File: src/rtl/wb_pkg.sv
// wb_pkg: shared constants, types and helpers for the writeback unit.
//   XLEN_DEFAULT - default register write-port data width
//   REG_ADDR_W   - register index width
//   NUM_REGS     - number of architectural integer registers
//   wb_src_e     - arbiter select (which source owns the write port this cycle)
//   reg_onehot   - one-hot decode of a register index with x0 always masked off
package wb_pkg;

  localparam int XLEN_DEFAULT = 64;
  localparam int REG_ADDR_W   = 5;
  localparam int NUM_REGS     = 32;

  typedef enum logic [1:0] {
    WB_SRC_NONE = 2'd0,
    WB_SRC_ALU  = 2'd1,
    WB_SRC_LQ   = 2'd2
  } wb_src_e;

  // x0 is never tracked, so its decode is always zero.
  function automatic logic [NUM_REGS-1:0] reg_onehot(input logic [REG_ADDR_W-1:0] rd);
    logic [NUM_REGS-1:0] oh;
    oh    = 32'd1 << rd;
    oh[0] = 1'b0;
    return oh;
  endfunction

endpackage

File: src/rtl/wb_load_fifo.sv
// wb_load_fifo: small FIFO holding pending load results as {rd, data}.
// Ports:
//   clk, reset_n            - clock, async active-low reset (empties the queue)
//   push_i/push_rd_i/push_data_i - enqueue request (ignored when full)
//   pop_i                   - dequeue head (ignored when empty)
//   head_rd_o/head_data_o   - current head entry (valid when !empty_o)
//   count_o, full_o, empty_o - occupancy status
module wb_load_fifo
  import wb_pkg::*;
#(
  parameter int XLEN     = XLEN_DEFAULT,
  parameter int LQ_DEPTH = 4
) (
  input  logic                      clk,
  input  logic                      reset_n,
  input  logic                      push_i,
  input  logic [REG_ADDR_W-1:0]     push_rd_i,
  input  logic [XLEN-1:0]           push_data_i,
  input  logic                      pop_i,
  output logic [REG_ADDR_W-1:0]     head_rd_o,
  output logic [XLEN-1:0]           head_data_o,
  output logic [$clog2(LQ_DEPTH):0] count_o,
  output logic                      full_o,
  output logic                      empty_o
);

  localparam int PTR_W = $clog2(LQ_DEPTH);
  localparam int CNT_W = PTR_W + 1;

  logic [REG_ADDR_W-1:0] rd_mem_q   [LQ_DEPTH];
  logic [XLEN-1:0]       data_mem_q [LQ_DEPTH];
  logic [PTR_W-1:0]      wr_ptr_q, wr_ptr_d;
  logic [PTR_W-1:0]      rd_ptr_q, rd_ptr_d;
  logic [CNT_W-1:0]      count_q, count_d;
  logic                  push_ok, pop_ok;

  assign full_o      = (count_q == CNT_W'(LQ_DEPTH));
  assign empty_o     = (count_q == CNT_W'(0));
  assign count_o     = count_q;
  assign head_rd_o   = rd_mem_q[rd_ptr_q];
  assign head_data_o = data_mem_q[rd_ptr_q];

  // Next-state pointers and occupancy; depth is a power of two so pointers wrap naturally.
  always_comb begin
    push_ok  = push_i && !full_o;
    pop_ok   = pop_i && !empty_o;
    wr_ptr_d = wr_ptr_q;
    rd_ptr_d = rd_ptr_q;
    if (push_ok) begin
      wr_ptr_d = wr_ptr_q + PTR_W'(1);
    end else begin
      wr_ptr_d = wr_ptr_q;
    end
    if (pop_ok) begin
      rd_ptr_d = rd_ptr_q + PTR_W'(1);
    end else begin
      rd_ptr_d = rd_ptr_q;
    end
    count_d = count_q + CNT_W'(push_ok) - CNT_W'(pop_ok);
  end

  // Pointer and occupancy registers.
  always_ff @(posedge clk or negedge reset_n) begin
    if (!reset_n) begin
      wr_ptr_q <= '0;
      rd_ptr_q <= '0;
      count_q  <= '0;
    end else begin
      wr_ptr_q <= wr_ptr_d;
      rd_ptr_q <= rd_ptr_d;
      count_q  <= count_d;
    end
  end

  // Entry storage; contents are only meaningful between the pointers, so no reset.
  always_ff @(posedge clk) begin
    if (push_ok) begin
      rd_mem_q[wr_ptr_q]   <= push_rd_i;
      data_mem_q[wr_ptr_q] <= push_data_i;
    end
  end

endmodule

File: src/rtl/writeback_unit.sv
// writeback_unit: write-side master of the 32 x XLEN integer register file.
// Merges single-cycle ALU results and queued load results onto the single
// register-file write port and keeps a per-register busy scoreboard.
// Ports:
//   clk, reset_n                        - clock, async active-low reset
//   alu_valid/alu_ready/alu_rd/alu_data - ALU result handshake
//   ld_valid/ld_ready/ld_rd/ld_data     - load result handshake (into the queue)
//   issue_valid/issue_rd                - destination of the instruction issued this cycle
//   busy_mask                           - bit i set while a write to xi is pending
//   wb_we/wb_rd/wb_data                 - registered register-file write port
//   lq_count                            - load queue occupancy
// Optional build macro WB_BYPASS_EN adds fwd_valid/fwd_rd/fwd_data, a copy of the
// write port (suppressed for x0) that decode muxes over the register-file read.
module writeback_unit
  import wb_pkg::*;
#(
  parameter int XLEN     = XLEN_DEFAULT,
  parameter int LQ_DEPTH = 4
) (
  input  logic                      clk,
  input  logic                      reset_n,
  input  logic                      alu_valid,
  output logic                      alu_ready,
  input  logic [REG_ADDR_W-1:0]     alu_rd,
  input  logic [XLEN-1:0]           alu_data,
  input  logic                      ld_valid,
  output logic                      ld_ready,
  input  logic [REG_ADDR_W-1:0]     ld_rd,
  input  logic [XLEN-1:0]           ld_data,
  input  logic                      issue_valid,
  input  logic [REG_ADDR_W-1:0]     issue_rd,
  output logic [NUM_REGS-1:0]       busy_mask,
  output logic                      wb_we,
  output logic [REG_ADDR_W-1:0]     wb_rd,
  output logic [XLEN-1:0]           wb_data,
  output logic [$clog2(LQ_DEPTH):0] lq_count
`ifdef WB_BYPASS_EN
  ,
  output logic                      fwd_valid,
  output logic [REG_ADDR_W-1:0]     fwd_rd,
  output logic [XLEN-1:0]           fwd_data
`endif
);

  logic                  lq_full, lq_empty;
  logic [REG_ADDR_W-1:0] lq_head_rd;
  logic [XLEN-1:0]       lq_head_data;
  logic                  lq_push, lq_pop;

  wb_src_e               win_src;
  logic [REG_ADDR_W-1:0] win_rd;
  logic [XLEN-1:0]       win_data;
  logic                  win_writes;

  logic [NUM_REGS-1:0]   busy_q, busy_d;
  logic                  wb_we_q, wb_we_d;
  logic [REG_ADDR_W-1:0] wb_rd_q, wb_rd_d;
  logic [XLEN-1:0]       wb_data_q, wb_data_d;

  wb_load_fifo #(
    .XLEN     (XLEN),
    .LQ_DEPTH (LQ_DEPTH)
  ) u_lq (
    .clk         (clk),
    .reset_n     (reset_n),
    .push_i      (lq_push),
    .push_rd_i   (ld_rd),
    .push_data_i (ld_data),
    .pop_i       (lq_pop),
    .head_rd_o   (lq_head_rd),
    .head_data_o (lq_head_data),
    .count_o     (lq_count),
    .full_o      (lq_full),
    .empty_o     (lq_empty)
  );

  // A full queue blocks the ALU so loads can never starve; otherwise the ALU has priority.
  assign ld_ready  = !lq_full;
  assign alu_ready = !lq_full;
  assign lq_push   = ld_valid && !lq_full;
  assign lq_pop    = (win_src == WB_SRC_LQ);

  // Arbiter, scoreboard and write-port next state.
  always_comb begin
    win_src = WB_SRC_NONE;
    if (lq_full) begin
      win_src = WB_SRC_LQ;
    end else if (alu_valid) begin
      win_src = WB_SRC_ALU;
    end else if (!lq_empty) begin
      win_src = WB_SRC_LQ;
    end else begin
      win_src = WB_SRC_NONE;
    end

    case (win_src)
      WB_SRC_ALU: begin
        win_rd   = alu_rd;
        win_data = alu_data;
      end
      WB_SRC_LQ: begin
        win_rd   = lq_head_rd;
        win_data = lq_head_data;
      end
      default: begin
        win_rd   = '0;
        win_data = '0;
      end
    endcase

    // Writes to x0 are consumed silently.
    win_writes = (win_src != WB_SRC_NONE) && (win_rd != 5'd0);

    // Clear first, then set, so a same-cycle set of the same register wins.
    busy_d = busy_q & ~(win_writes ? reg_onehot(win_rd) : 32'd0);
    busy_d = busy_d | (issue_valid ? reg_onehot(issue_rd) : 32'd0);

    wb_we_d = win_writes;
    if (win_writes) begin
      wb_rd_d   = win_rd;
      wb_data_d = win_data;
    end else begin
      wb_rd_d   = wb_rd_q;
      wb_data_d = wb_data_q;
    end
  end

  // Scoreboard and registered write port.
  always_ff @(posedge clk or negedge reset_n) begin
    if (!reset_n) begin
      busy_q    <= '0;
      wb_we_q   <= 1'b0;
      wb_rd_q   <= '0;
      wb_data_q <= '0;
    end else begin
      busy_q    <= busy_d;
      wb_we_q   <= wb_we_d;
      wb_rd_q   <= wb_rd_d;
      wb_data_q <= wb_data_d;
    end
  end

  assign busy_mask = busy_q;
  assign wb_we     = wb_we_q;
  assign wb_rd     = wb_rd_q;
  assign wb_data   = wb_data_q;

`ifdef WB_BYPASS_EN
  assign fwd_valid = wb_we_q && (wb_rd_q != 5'd0);
  assign fwd_rd    = wb_rd_q;
  assign fwd_data  = wb_data_q;
`endif

endmodule

File: config.mk
export PLATFORM = ihp-sg13g2
export DESIGN_NAME = writeback_unit
export DESIGN_NICKNAME = d
export VERILOG_FILES = /design/src/rtl/wb_pkg.sv /design/src/rtl/wb_load_fifo.sv /design/src/rtl/writeback_unit.sv
export SDC_FILE = /design/constraint.sdc
export NUM_CORES = 1
export LEC_CHECK = 0
export BUFFER_PORTS_ARGS = -buffer_cell sg13g2_buf_2
export CORE_ASPECT_RATIO = 0.6
export CORE_MARGIN = 20
export CORE_UTILIZATION = 50
export DETAILED_ROUTE_END_ITERATION = 10
export HOLD_SLACK_MARGIN = 0.1
export PLACE_DENSITY = 0.84
export RECOVER_POWER = 100
export SLEW_MARGIN = 30
export SYNTH_ARGS = -nofsm -noshare
export SYNTH_HDL_FRONTEND = slang
export SYNTH_HIERARCHICAL = 1
export SYNTH_SLANG_ARGS = --single-unit
File: constraint.sdc
create_clock -name clk -period 5.25 [get_ports clk]
set_input_delay 0.2625 -clock clk [delete_from_list [all_inputs] [get_ports clk]]
set_output_delay 0.2625 -clock clk [all_outputs]
set_load 0.005 [all_outputs]
; ---- After elaboration in Yosys (flattened, before gate mapping)
; Memory sizes are Yosys's and may differ from the RTL's.
; Index checks and enable logic that the tools add are counted.
[word_totals]
wordCells = 39
memories = 2
out_inout_bits = 107
ram_bits = 276
regBits = 109
inputBits = 148
[classes]
reduce_logical = 9
n_shift = 2
eq_ne = 3
addsub = 4
n_bitwise = 3
muxes = 9
[mem_list]
columns = name, words, word_bits, read_ports, rd_clocked_by_memory_dff, wr, line
row1 = u_lq.data_mem_q, 4, 64, 1, 0, 1, wb_load_fifo.sv:31  ; logic [XLEN-1:0] data_mem_q [LQ_DEPTH];
row2 = u_lq.rd_mem_q, 4, 5, 1, 0, 1, wb_load_fifo.sv:30  ; logic [REG_ADDR_W-1:0] rd_mem_q [LQ_DEPTH];
[op_table]
columns = operator, count
row1 = 64-bit case mux with 2 select lines, 1
row2 = 32-bit two-way mux, 2
row3 = 1-bit by 5-bit left shift with 32-bit output (first input constant), 2
row4 = 32-bit AND, 1
row5 = 32-bit NOT, 1
row6 = 32-bit OR, 1
row7 = 5-bit case mux with 2 select lines, 1
row8 = 2-bit two-way mux, 3
row9 = 5-bit nonzero test, 1
row10 = 2-bit by 1-bit adder with 2-bit output (second input constant), 2
row11 = 1-bit logical AND, 4
row12 = 3-bit by 1-bit adder with 3-bit output, 1
row13 = 3-bit equality test (second input constant), 1
row14 = 3-bit logical NOT, 1
row15 = 3-bit by 1-bit subtractor with 3-bit output, 1
row16 = 2-bit by 1-bit equality test with 1-bit output (second input constant), 1
row17 = 2-bit equality test (second input constant), 1
row18 = 1-bit logical NOT, 2
row19 = 1-bit two-way mux, 2
row20 = 2-bit nonzero test, 1

; ---- Depth between registers and ports, before layout
; Gate-level depths: netlist (run 1).
[logic_depth]
depth_word = 12
mapped_depth = 15
mapped_depth_nobuf = 9

; ---- Hierarchy
; The synthesis (run 1) kept the hierarchy.
[by_module_without_submodules]
columns = module, n_inst, cells_per_inst, area_each_um2
row1 = wb_load_fifo, 1, 722, 23026.6
row2 = writeback_unit, 1, 489, 9127.6

; ---- Least setup slack after synthesis (run 1)
; No wires, ideal clock.
[synth_timing]
path_type = reg2reg
from = register u_lq.rd_ptr_q[0]
to = register wb_data_q[20] (netlist: wb_data[20])
t_arrival_ps = 1647
path_stages_with_launch = 12
path_slack_ps = 3486
required_ps = 5132
path_cell_list = dfrbpq_1 buf_1 buf_2 mux4_1 o21ai_1 and4_1 buf_4 nand4_1 buf_4 buf_16 buf_16 mux2_1
[synth_via]
elab_chain_cells = 4
elab_cells_between_ends = 6
cone_classes = mux (2) / reduce/logical (2) / memory (2)
[synth_lines]
columns = item, line
row1 = from (decl), wb_load_fifo.sv:33  ; logic [PTR_W-1:0] rd_ptr_q, rd_ptr_d;
row2 = from (signal assigned), wb_load_fifo.sv:70  ; rd_ptr_q <= rd_ptr_d;
row3 = memory 4 x 5 bit, --
row4 = net lq_head_rd[3], writeback_unit.sv:46  ; logic [REG_ADDR_W-1:0] lq_head_rd;
row5 = 5-bit case mux with 2 select lines, writeback_unit.sv:96  ; case (win_src)
row6 = 5-bit nonzero test, writeback_unit.sv:112  ; win_writes = (win_src != WB_SRC_NONE) && (win_rd != 5'd0);
row7 = 1-bit logical AND, writeback_unit.sv:112
row8 = net wb_we_d, writeback_unit.sv:56  ; logic wb_we_q, wb_we_d;
row9 = to (signal assigned), writeback_unit.sv:139  ; wb_data_q <= wb_data_d;
row10 = to (decl), writeback_unit.sv:58  ; logic [XLEN-1:0] wb_data_q, wb_data_d;
; The timed path passes the listed nets, and every way through them passes these cells.
; A chain may end at the register's enable or synchronous reset.

; ---- Worst setup path after layout (run 1)
[layout_timing]
from = register u_lq.count_q[0] (netlist: u_lq/count_o[0])
to = register wb_data_q[15] (netlist: wb_data[15])
[layout_via]
elab_cells_between_ends = 12
cone_classes = eq/ne (3) / mux (5) / reduce/logical (4)
[layout_lines]
columns = item, line
row1 = from (decl), wb_load_fifo.sv:34  ; logic [CNT_W-1:0] count_q, count_d;
row2 = from (signal assigned), wb_load_fifo.sv:71  ; count_q <= count_d;
row3 = 3-bit equality test *, wb_load_fifo.sv:37  ; assign full_o = (count_q == CNT_W'(LQ_DEPTH));
row4 = net lq_full, writeback_unit.sv:45  ; logic lq_full, lq_empty;
row5 = 2-bit two-way mux *, writeback_unit.sv:86  ; if (lq_full) begin
row6 = 2-bit equality test or 2-bit by 1-bit equality test with 1-bit output (tied branches), writeback_unit.sv:96
row7 = 5-bit case mux with 2 select lines, writeback_unit.sv:96
row8 = 5-bit nonzero test, writeback_unit.sv:112
row9 = 1-bit logical AND, writeback_unit.sv:112
; The timed path passes the listed nets; every way through them passes the cells marked *.

==> flow_metrics.py, run 1 <==
metrics = {
    "status": {
        "status": "finished clean",
    },
    "detailed_routing": {
        "drt.antenna.violating_nets": 0,
        "routedWlPerCell_um": 33.8,
        "drt_first_iter_violations": 527,
        "viasPerCell": 6.04,
        "vias": 11000,
        "drc": 0,
        "wirelength_um": 61500,
        "firstDrtPassIters": 4,
    },
    "global_route": {
        "antenna_found_initial": 0,
        "grt_pass1_wl_um": 93300,
        "grt.overflow.total": 0,
        "grtUsageTotal": 0.0913,
        "grt_max_degree": 9,
        "grt_pass1_vias": 12500,
    },
    "clocking": {
        "holdBufCountCts": 0,
        "cts_repair_resize_count": 0,
        "clock_latency_ns": 0.27,
        "cts.reportedPaths.clkPinSlew_ns": 0.03,
        "htreeDepth": 3,
        "cts_tree": "built",
        "cts-root-buf": "buf_16",
        "cts_sinks": 384,
        "cts_max_path_buffers": 3,
        "postCtsSetupBuffers": 0,
        "numCtsBuffers": 57,
    },
    "synth": {
        "yosys-top-cells-area": "dfrbpq_1 (59%), mux2_1 (19%), mux4_1 (8.2%), a22oi_1 (2.2%), buf_8 (1.8%)",
        "avgSynthCellArea_um2": 26.6,
        "syn-instance-count": 1211,
        "synth_seq_cells": 384,
        "syn_area_um2": 32200,
        "synth_top_area_cell": "dfrbpq_1",
        "yosys.area.top_type_share": 0.585,
        "seq_area_frac_synth": 0.585,
        "yosysUniqueCellTypes": 35,
        "yosysWarnings": 4,
    },
    "sta": {
        "hold_viol_final": 0,
        "relSlewSlack": 0.693,
        "drv_fanout": 0,
        "finalMaxSlewViolations": 0,
        "clock-skew-final_ns": 0.00668,
        "max_clock_freq_mhz": 325,
        "setup_tns_ns": 0,
        "finalSetupViolCount": 0,
        "post-route-min-period_ns": 3.07,
        "min_period_over_period": 0.585,
        "worst_pin_slew_ns": 0.770,
        "rsz0062_at_grt": "false",
        "fin_hold_ws_ns": 0.203,
    },
    "floorplan": {
        "initial_utilization": 0.510,
        "die_area_um2": 86900,
        "rows": 51,
        "die_w_um": 367,
        "n_tap_cell": 0,
        "die_h_um": 236,
        "core_um2": 63000,
        "io-pin-count": 255,
    },
    "worst_hold_path": {
        "hp-start": "ld_data[55]",
        "hold_class": "in -> reg",
    },
    "layout": {
        "finalNetCount": 1971,
        "num_antenna_cells": 0,
        "drive_gt1_frac": 0.118,
        "fill_cells": 2971,
        "final_common_cell": "dfrbpq_1",
        "area_growth_pct": 18.6,
        "final_cell_mix": "dfrbpq_1 (384), mux2_1 (332), tiehi (276)",
    },
    "worst_setup_path": {
        "crit_arrival_ns": 3.22,
        "cp_max_fo": 8,
        "crit_slowest_cell": "nand4_1",
        "cp-start-kind": "register",
        "endpoint_kind": "register",
        "critPathLaunch": "u_lq/count_o[0]",
        "timing_worst_setup_path_type": "reg -> reg",
        "path_cells": "nor2_1 > nand2_1 > inv_1 > nor2b_1 > buf_1 > nand2_1 > and4_1 > nand4_1 > buf_1 > buf_1 > buf_1 > mux2_1",
        "worst_path_largest_cell_delay_ns": 0.64,
        "reg2reg_from": "u_lq/count_o[0]",
        "critPathRequiredTime_ns": 5.40,
        "path_common_cell": "buf_1",
    },
    "placed_design": {
        "gp_congestion": 0.546,
        "port_buffers": 253,
        "dp_hpwl_um": 48000,
    },
    "pwr": {
        "p_comb_frac": 0.271,
        "intPower_w": 0.00955,
        "pwr-share-seq": 0.532,
        "p_per_area_nw_per_um2": 322,
        "p_switching_w": 0.00272,
        "ir_drop_uv": 5030,
        "clkPwrFrac": 0.197,
        "netSwitchingFraction": 0.221,
        "p_leak_nw": 1840,
    },
    "job": {
        "maxCapViolCount": 0,
    },
}
-- state kept, by name, indices dropped and copies added, names as in the netlist, 2 cells and up --
name and count:
u_lq/data_mem_q 256, wb_data 64, busy_mask 31, u_lq/rd_mem_q 20
wb_rd 5, u_lq/count_o 3, u_lq/rd_ptr_q 2, u_lq/wr_ptr_q 2
-- cells in the mapped netlist, drive strengths merged --
master and n:
dfrbpq 384, mux2 341, buf 97, inv 71, mux4 69, a22oi 66
and2 42, a21o 33, nand3 27, nor2 14, o21ai 11, nand2 10
nand4 9, nor2b 7, nor3 6, nand2b 5, a221oi 4, xnor2 4
a21oi 3, and3 2, and4 2, nand3b 1, tiehi 1, tielo 1
xor2 1
-- through the flow --
stage / setup slack (ns) / cell area (µm²) / instances / power, W / util
global placement: 2.44 / 35800 / 1764 / 0.00982 / 0.568
global route: 1.89 / 38100 / 1821 / 0.0128 / 0.605
detailed placement: 2.25 / 35800 / 1764 / 0.00996 / 0.568
floorplan: 3.49 / 34200 / 1486 / 0.00908 / -
finish: 2.18 / 38100 / 1821 / 0.0123 / 0.605
CTS: 2.24 / 38400 / 1821 / 0.0124 / 0.609
-- logic make-up (layout without fill, tap and decap cells) --
family,after synthesis,in the layout,synth area share
buf+inv,168,503,0.0606
compound gates,117,117,0.0412
flops,384,384,0.585
mux,410,410,0.275
xor+xnor,5,5,0.00226
simple gates,125,125,0.0357
other cells,2,277,0.000451
-- worst max-delay path, delay by kind of cell, from the launching register on --
kind | cells | cell delay [ns]
simple gates | 6 | 1.46
buf+inv | 5 | 1.08
flops | 1 | 0.23
mux | 1 | 0.18
-- power by group through the flow --
stage	clock network (W)	logic, W	registers (W)
4_1_cts	0.00244	0.00343	0.00654
2_1_floorplan	0	0.00273	0.00636
3_3_place_gp	0	0.00331	0.00651
5_1_grt	0.00253	0.00361	0.00664
6_report	0.00242	0.00333	0.00653
3_5_place_dp	0	0.00340	0.00656
-- metal layers --
layer / global-route usage / up-vias / wire [µm]
Metal1: - / 5712 / -
Metal2: 0.225 / 5169 / 33800
Metal3: 0.148 / 117 / 27000
Metal4: 0.000997 / 0 / 698
Metal5: 0 / - / 0
-- area by class of cell --
type | instances | area, µm² | area share
sequential | 384 | 18800 | 0.493
multi-input combinational | 657 | 11400 | 0.298
timing repair buffer | 375 | 2990 | 0.0783
clock buffer | 57 | 2590 | 0.0678
tie | 277 | 2010 | 0.0527
inverter | 71 | 386 | 0.0101
-- path summary, 6_finish.rpt --
check / depth (start not counted) / slack (ns) / endpoint
max in group asynchronous: 5 / 3.79 / wb_data[12]
min in group asynchronous: 1 / 0.25 / wb_data[35]
worst max register to register: 12 / 2.18 / wb_data[15]
worst max-delay path: 12 / 2.18 / wb_data[15]
worst min-delay path: 2 / 0.20 / u_lq/data_mem_q[2][55]
worst min register to register: 1 / 0.31 / busy_mask[27]
(Power assumes the default switching activity.)
==> run 2, diff against run 1 <==
ABC_AREA = 1   (was unset)
PLACE_DENSITY = 0.83   (was 0.84)
clock period = 2.84 ns   (was 5.25 ns; I/O delays follow)
==> run 2 against run 1 <==
Synthesized cell count grew 65%; wire length grew 22%; maximum frequency grew 28%; flip-flop and latch count is the same; global-route usage grew 1.4 points; sequential share of layout area shrank 3.2 points; setup slack lost 1.7 ns; clock skew grew 0.0024 ns; non-clock buffer count grew 182; design area grew 6.9%; combinational power grew 85%; first-iteration DRC count grew 94%; largest power group unchanged.
==> flow_metrics.py, run 2 <==
metrics = {
    "worst_setup_path": {
        "reg2reg_setup_slack_ns": 0.45,
        "path_common_cell": "buf_1",
        "worst_path_largest_cell_delay_ns": 0.26,
        "critPathRequiredTime_ns": 3.00,
        "endpoint_kind": "register",
        "reg2reg_depth": 13,
        "crit_arrival_ns": 2.55,
        "crit_slowest_cell": "buf_1",
        "reg2reg_to": "wb_data[27]",
        "path_cells": "inv_1 > nor3_2 > nor2_1 > buf_1 > nand2_1 > o21ai_1 > inv_4 > nand4_1 > buf_1 > buf_1 > buf_1 > nand2b_1 > nand2_1",
        "cp-start-kind": "register",
        "cp_max_fo": 8,
        "path_delay_family": "buffers and inverters",
        "timing_worst_setup_path_type": "reg -> reg",
        "crit_buf_inv": 6,
        "reg2reg_from": "u_lq/count_o[2]",
    },
    "synth": {
        "avgSynthCellArea_um2": 16.9,
        "yosysUniqueCellTypes": 31,
        "yosys-top-cells-area": "dfrbpq_1 (56%), nand2_1 (11%), o21ai_1 (7.5%), a22oi_1 (4.3%), a21oi_1 (3.7%)",
        "synth_top_area_cell": "dfrbpq_1",
        "synth_commonest_cells": "nand2_1 (516), dfrbpq_1 (384), o21ai_1 (280)",
        "yosysWarnings": 4,
        "syn-instance-count": 2004,
        "seq_area_frac_synth": 0.557,
        "synthFlopType": "dfrbpq_1",
        "syn_area_um2": 33800,
        "yosys.cell_count.top_type": "nand2_1",
        "yosys.area.top_type_share": 0.557,
        "synth_seq_cells": 384,
    },
    "clocking": {
        "cts_sinks": 384,
        "htreeDepth": 3,
        "cts.reportedPaths.clkPinSlew_ns": 0.03,
        "cts_max_path_buffers": 3,
        "cts_tree": "built",
        "cts-root-buf": "buf_16",
        "clock_latency_ns": 0.28,
        "numCtsBuffers": 57,
        "cts_repair_resize_count": 0,
        "postCtsSetupBuffers": 0,
    },
    "detailed_routing": {
        "drc": 0,
        "vias": 16300,
        "metal2_length_um": 38600,
        "wl_metal4_um": 2520,
        "drt.antenna.violating_nets": 0,
        "firstDrtPassIters": 7,
        "routedWlPerCell_um": 27.5,
        "route.metal3.wl_um": 33800,
        "drt_first_iter_violations": 1023,
        "wirelength_um": 75000,
        "viasPerCell": 5.96,
    },
    "worst_hold_path": {
        "worstHoldPathCells": 3,
        "hold_end": "u_lq/data_mem_q[0][13]",
        "hold_class": "in -> reg",
        "hp-start": "ld_data[13]",
    },
    "layout": {
        "largest_reg_flops": 256,
        "num_antenna_cells": 0,
        "drive_gt1_frac": 0.109,
        "regArea_um2": 18800,
        "final_common_cell": "nand2_1",
        "area_growth_pct": 20.8,
        "final_cell_mix": "nand2_1 (544), dfrbpq_1 (384), buf_1 (356)",
        "finalNetCount": 2878,
        "fill_cells": 3430,
        "largest_register": "u_lq/data_mem_q",
        "multiInputGateArea_um2": 12000,
    },
    "floorplan": {
        "die_h_um": 241,
        "initial_utilization": 0.513,
        "io-pin-count": 255,
        "core_um2": 65900,
        "n_tap_cell": 0,
        "rows": 52,
        "die_area_um2": 90600,
        "die_w_um": 376,
    },
    "placed_design": {
        "gp_congestion": 0.554,
        "dp_hpwl_um": 59000,
        "port_buffers": 253,
    },
    "sta": {
        "rsz0062_at_grt": "false",
        "finalSetupViolCount": 0,
        "post-route-min-period_ns": 2.39,
        "setup_tns_ns": 0,
        "relSlewSlack": 0.685,
        "clock-skew-final_ns": 0.00907,
        "hold_viol_final": 0,
        "fin_hold_ws_ns": 0.137,
        "max_clock_freq_mhz": 418,
        "drv_fanout": 0,
        "worst_pin_slew_ns": 0.789,
        "finalMaxSlewViolations": 0,
        "min_period_over_period": 0.843,
    },
    "pwr": {
        "ir_drop_uv": 11100,
        "p_leak_nw": 1810,
        "p_per_area_nw_per_um2": 549,
    },
    "global_route": {
        "antenna_found_initial": 0,
        "grt_max_degree": 9,
        "grtUsageTotal": 0.105,
        "grt.overflow.total": 0,
        "grt_pass1_vias": 16700,
        "grt_pass1_wl_um": 115000,
    },
    "job": {
        "maxCapViolCount": 0,
    },
    "status": {
        "status": "finished clean",
    },
}
-- run 2: changes by cell type after synthesis, sizes merged, moves of 59 or more --
cell | previous run | this run
nand2 | 10 | 572
mux2 | 341 | 0
o21ai | 11 | 280
a21oi | 3 | 138
nand3 | 27 | 97
mux4 | 69 | 0
buf | 97 | 165
a22oi | 66 | 133
nand2b | 5 | 64
-- run 2: cell type report --
cell class              count  share of cell area
clock buffers              57              0.0634
inverters                  94              0.0132
multi-input cells        1359               0.295
flip-flops and latches    384               0.461
tie cells                 277              0.0493
repair buffers            557               0.118
-- run 2: stage by stage --
stage | utilization | total power, W | cells | setup WS, ns | cell area (µm²)
after floorplan | - | 0.0161 | 2279 | 1.34 | 35800
after global placement | 0.573 | 0.0177 | 2618 | 0.712 | 37700
after detailed placement | 0.573 | 0.0180 | 2618 | 0.602 | 37700
after CTS | 0.625 | 0.0226 | 2728 | 0.578 | 41200
after global routing | 0.619 | 0.0235 | 2728 | 0.272 | 40800
final | 0.619 | 0.0224 | 2728 | 0.447 | 40800
-- run 2: timing repair --
item	CTS	global route
setup endpoints to repair	0	0
hold endpoints to repair	154	0
hold buffers	53	0
-- run 2: power breakdown --
group	switching, W	internal (W)
clock	0.00157	0.00292
combinational	0.00389	0.00229
sequential	0.000900	0.0108
total	0.00635	0.0160
-- run 2: cell families (layout without fill, tap and decap cells) --
family	after synthesis	count (layout)	synth area share
DFF	384	384	0.557
buffers and inverters	259	708	0.0829
and+or+nand+nor	799	799	0.201
other	2	277	0.000430
AOI/OAI and AO/OA	552	552	0.155
xor gates and xnor gates	8	8	0.00344
-- run 2: tightest hold or removal path: stages --
cell	delay (ns)
buf_2	0.06
inv_1	0.09
o21ai_1	0.08
-- run 2: how the worst max path moves through the flow --
stage / startpoint / depth (start not counted) / end / slack (ns)
after floorplan: u_lq/rd_ptr_q[1] / 14 / wb_data[0] / 1.34
after global placement: u_lq/count_o[2] / 13 / wb_data[52] / 0.71
after detailed placement: u_lq/count_o[2] / 13 / wb_data[57] / 0.60
after CTS: u_lq/count_o[2] / 13 / wb_data[57] / 0.58
after global routing: u_lq/count_o[2] / 13 / wb_data[27] / 0.27
final: u_lq/count_o[2] / 13 / wb_data[27] / 0.45
-- run 2: per-layer routing --
metal,GRT usage,up-vias,share of wire
Metal1,-,8232,-
Metal2,0.256,7563,0.52
Metal3,0.173,467,0.45
Metal4,0.00165,4,0.034
Metal5,0,-,0.00025
==> run 3, diff against run 2 <==
PLACE_DENSITY = 0.86   (was 0.83)
clock period = 1.95 ns   (was 2.84 ns; I/O delays follow)
==> run 3 against run 2 <==
Clock power up 46%; utilization up 2.5 points; critical path depth fell by 3; register-to-register slack worse by 0.33 ns; combinational power is 56% higher; largest cell class unchanged; largest power group unchanged.
==> flow_metrics.py, run 3 (same netlist as run 2, synthesis figures left out) <==
metrics = {
    "status": {
        "status": "finished clean",
    },
    "global_route": {
        "grt.overflow.total": 0,
        "grt_max_degree": 9,
        "antenna_found_initial": 0,
        "grt_pass1_wl_um": 122000,
        "grt_pass1_vias": 17200,
        "grtUsageTotal": 0.113,
    },
    "placed_design": {
        "placed_cells": 2635,
        "postPlaceCellArea_um2": 37900,
        "gp_congestion": 0.567,
        "port_buffers": 253,
        "dp_hpwl_um": 61300,
    },
    "detailed_routing": {
        "drt_first_iter_violations": 1383,
        "wirelength_um": 80400,
        "firstDrtPassIters": 5,
        "routedWlPerCell_um": 28.4,
        "drt.antenna.violating_nets": 0,
        "vias": 17200,
        "drc": 0,
        "viasPerCell": 6.10,
    },
    "sta": {
        "clock-skew-final_ns": 0.00626,
        "hold_viol_final": 0,
        "worst_pin_slew_ns": 0.378,
        "max_clock_freq_mhz": 544,
        "post-route-min-period_ns": 1.84,
        "rsz0062_at_grt": "true",
        "finalSetupViolCount": 0,
        "setup_tns_ns": 0,
        "drv_fanout": 0,
        "min_period_over_period": 0.942,
        "relSlewSlack": 0.849,
        "finalMaxSlewViolations": 0,
    },
    "layout": {
        "finalNetCount": 2975,
        "drive_gt1_frac": 0.126,
        "fill_cells": 3182,
        "instances_no_fill": 2825,
        "largest_register": "u_lq/data_mem_q",
        "area_growth_pct": 25.7,
        "final_core_util": 0.645,
        "final_area_um2": 42500,
        "final_common_cell": "nand2_1",
        "final_cell_mix": "nand2_1 (518), dfrbpq_1 (384), buf_1 (342)",
        "largest_reg_flops": 256,
        "num_antenna_cells": 0,
    },
    "worst_setup_path": {
        "endpoint_kind": "register",
        "cp_max_fo": 8,
        "timing_worst_setup_path_type": "reg -> reg",
        "cp-start-kind": "register",
        "critPathRequiredTime_ns": 2.09,
        "crit_arrival_ns": 1.98,
    },
    "floorplan": {
        "die_h_um": 241,
        "io-pin-count": 255,
        "die_area_um2": 90600,
        "n_tap_cell": 0,
        "die_w_um": 376,
        "initial_utilization": 0.513,
        "core_um2": 65900,
        "rows": 52,
    },
    "clocking": {
        "cts_sinks": 384,
        "cts.reportedPaths.clkPinSlew_ns": 0.02,
        "numCtsBuffers": 57,
        "cts_tree": "built",
        "clock_latency_ns": 0.28,
        "htreeDepth": 3,
        "cts-root-buf": "buf_16",
        "cts_max_path_buffers": 3,
    },
    "pwr": {
        "p_leak_nw": 1770,
        "ir_drop_uv": 18000,
        "p_per_area_nw_per_um2": 785,
    },
    "job": {
        "maxCapViolCount": 0,
    },
    "worst_hold_path": {
        "hold_class": "in -> reg",
    },
}
run 3: layout make-up:
| cell class | instances | area [µm²] | area share |
|---|---|---|---|
| inverter | 94 | 539 | 0.0127 |
| timing repair buffer | 654 | 6390 | 0.151 |
| tie | 277 | 2010 | 0.0473 |
| multi-input combinational | 1359 | 12100 | 0.286 |
| clock buffer | 57 | 2590 | 0.0609 |
| sequential | 384 | 18800 | 0.443 |
run 3: repair_timing:
action / in CTS / in global routing
endpoints found under the setup margin: 31 / 82
endpoints found under the hold margin: 348 / 0
setup buffers: 1 / 2
gates resized for setup: 0 / 16
pin swaps: 1 / 2
hold buffers: 130 / 0
run 3: where the power goes:
group | total, W | internal (W) | switching (W)
sequential | 0.0171 | 0.0158 | 0.00136
clock | 0.00655 | 0.00425 | 0.00230
combinational | 0.00965 | 0.00363 | 0.00602
run 3: worst paths after layout:
check                                         endpoint  slack (ns)  depth (start not counted)       startpoint
worst min register to register            busy_mask[6]        0.29                          2     busy_mask[6]
worst max-delay path            u_lq/data_mem_q[0][24]        0.11                         10  u_lq/count_o[2]
max in group asynchronous                  wb_data[51]        1.01                          3          reset_n
worst min-delay path                        wb_data[9]        0.14                          4      alu_data[9]
min in group asynchronous                  wb_data[24]        0.31                          1          reset_n
worst max register to register  u_lq/data_mem_q[0][24]        0.11                         10  u_lq/count_o[2]
run 3: critical path: stages, from the launching register on:
cell	delay, ns
dfrbpq_1	0.21
inv_1	0.06
nor3_2	0.05
buf_8	0.09
nor2b_1	0.13
nor2b_1	0.22
nand3_1	0.31
buf_1	0.25
buf_1	0.15
buf_1	0.13
o21ai_1	0.10
run 3: through the flow:
stage | hold WS (ns) | setup WS (ns) | total power, W
final | 0.143 | 0.113 | 0.0333
after global routing | 0.108 | -0.0200 | 0.0348
after CTS | 0.101 | 0.0390 | 0.0332
after detailed placement | 0.282 | -0.0475 | 0.0265
after global placement | 0.271 | 0.0801 | 0.0259
after floorplan | 0.195 | 0.454 | 0.0234
run 3: metal layers:
layer / part of all wire / global-route usage / wire, µm / vias up
Metal3: 0.43 / 0.177 / 34700 / 730
Metal1: - / - / - / 8438
Metal2: 0.51 / 0.281 / 41200 / 8048
Metal4: 0.054 / 0.00593 / 4340 / 13
Metal5: 0.0015 / 0 / 117 / -
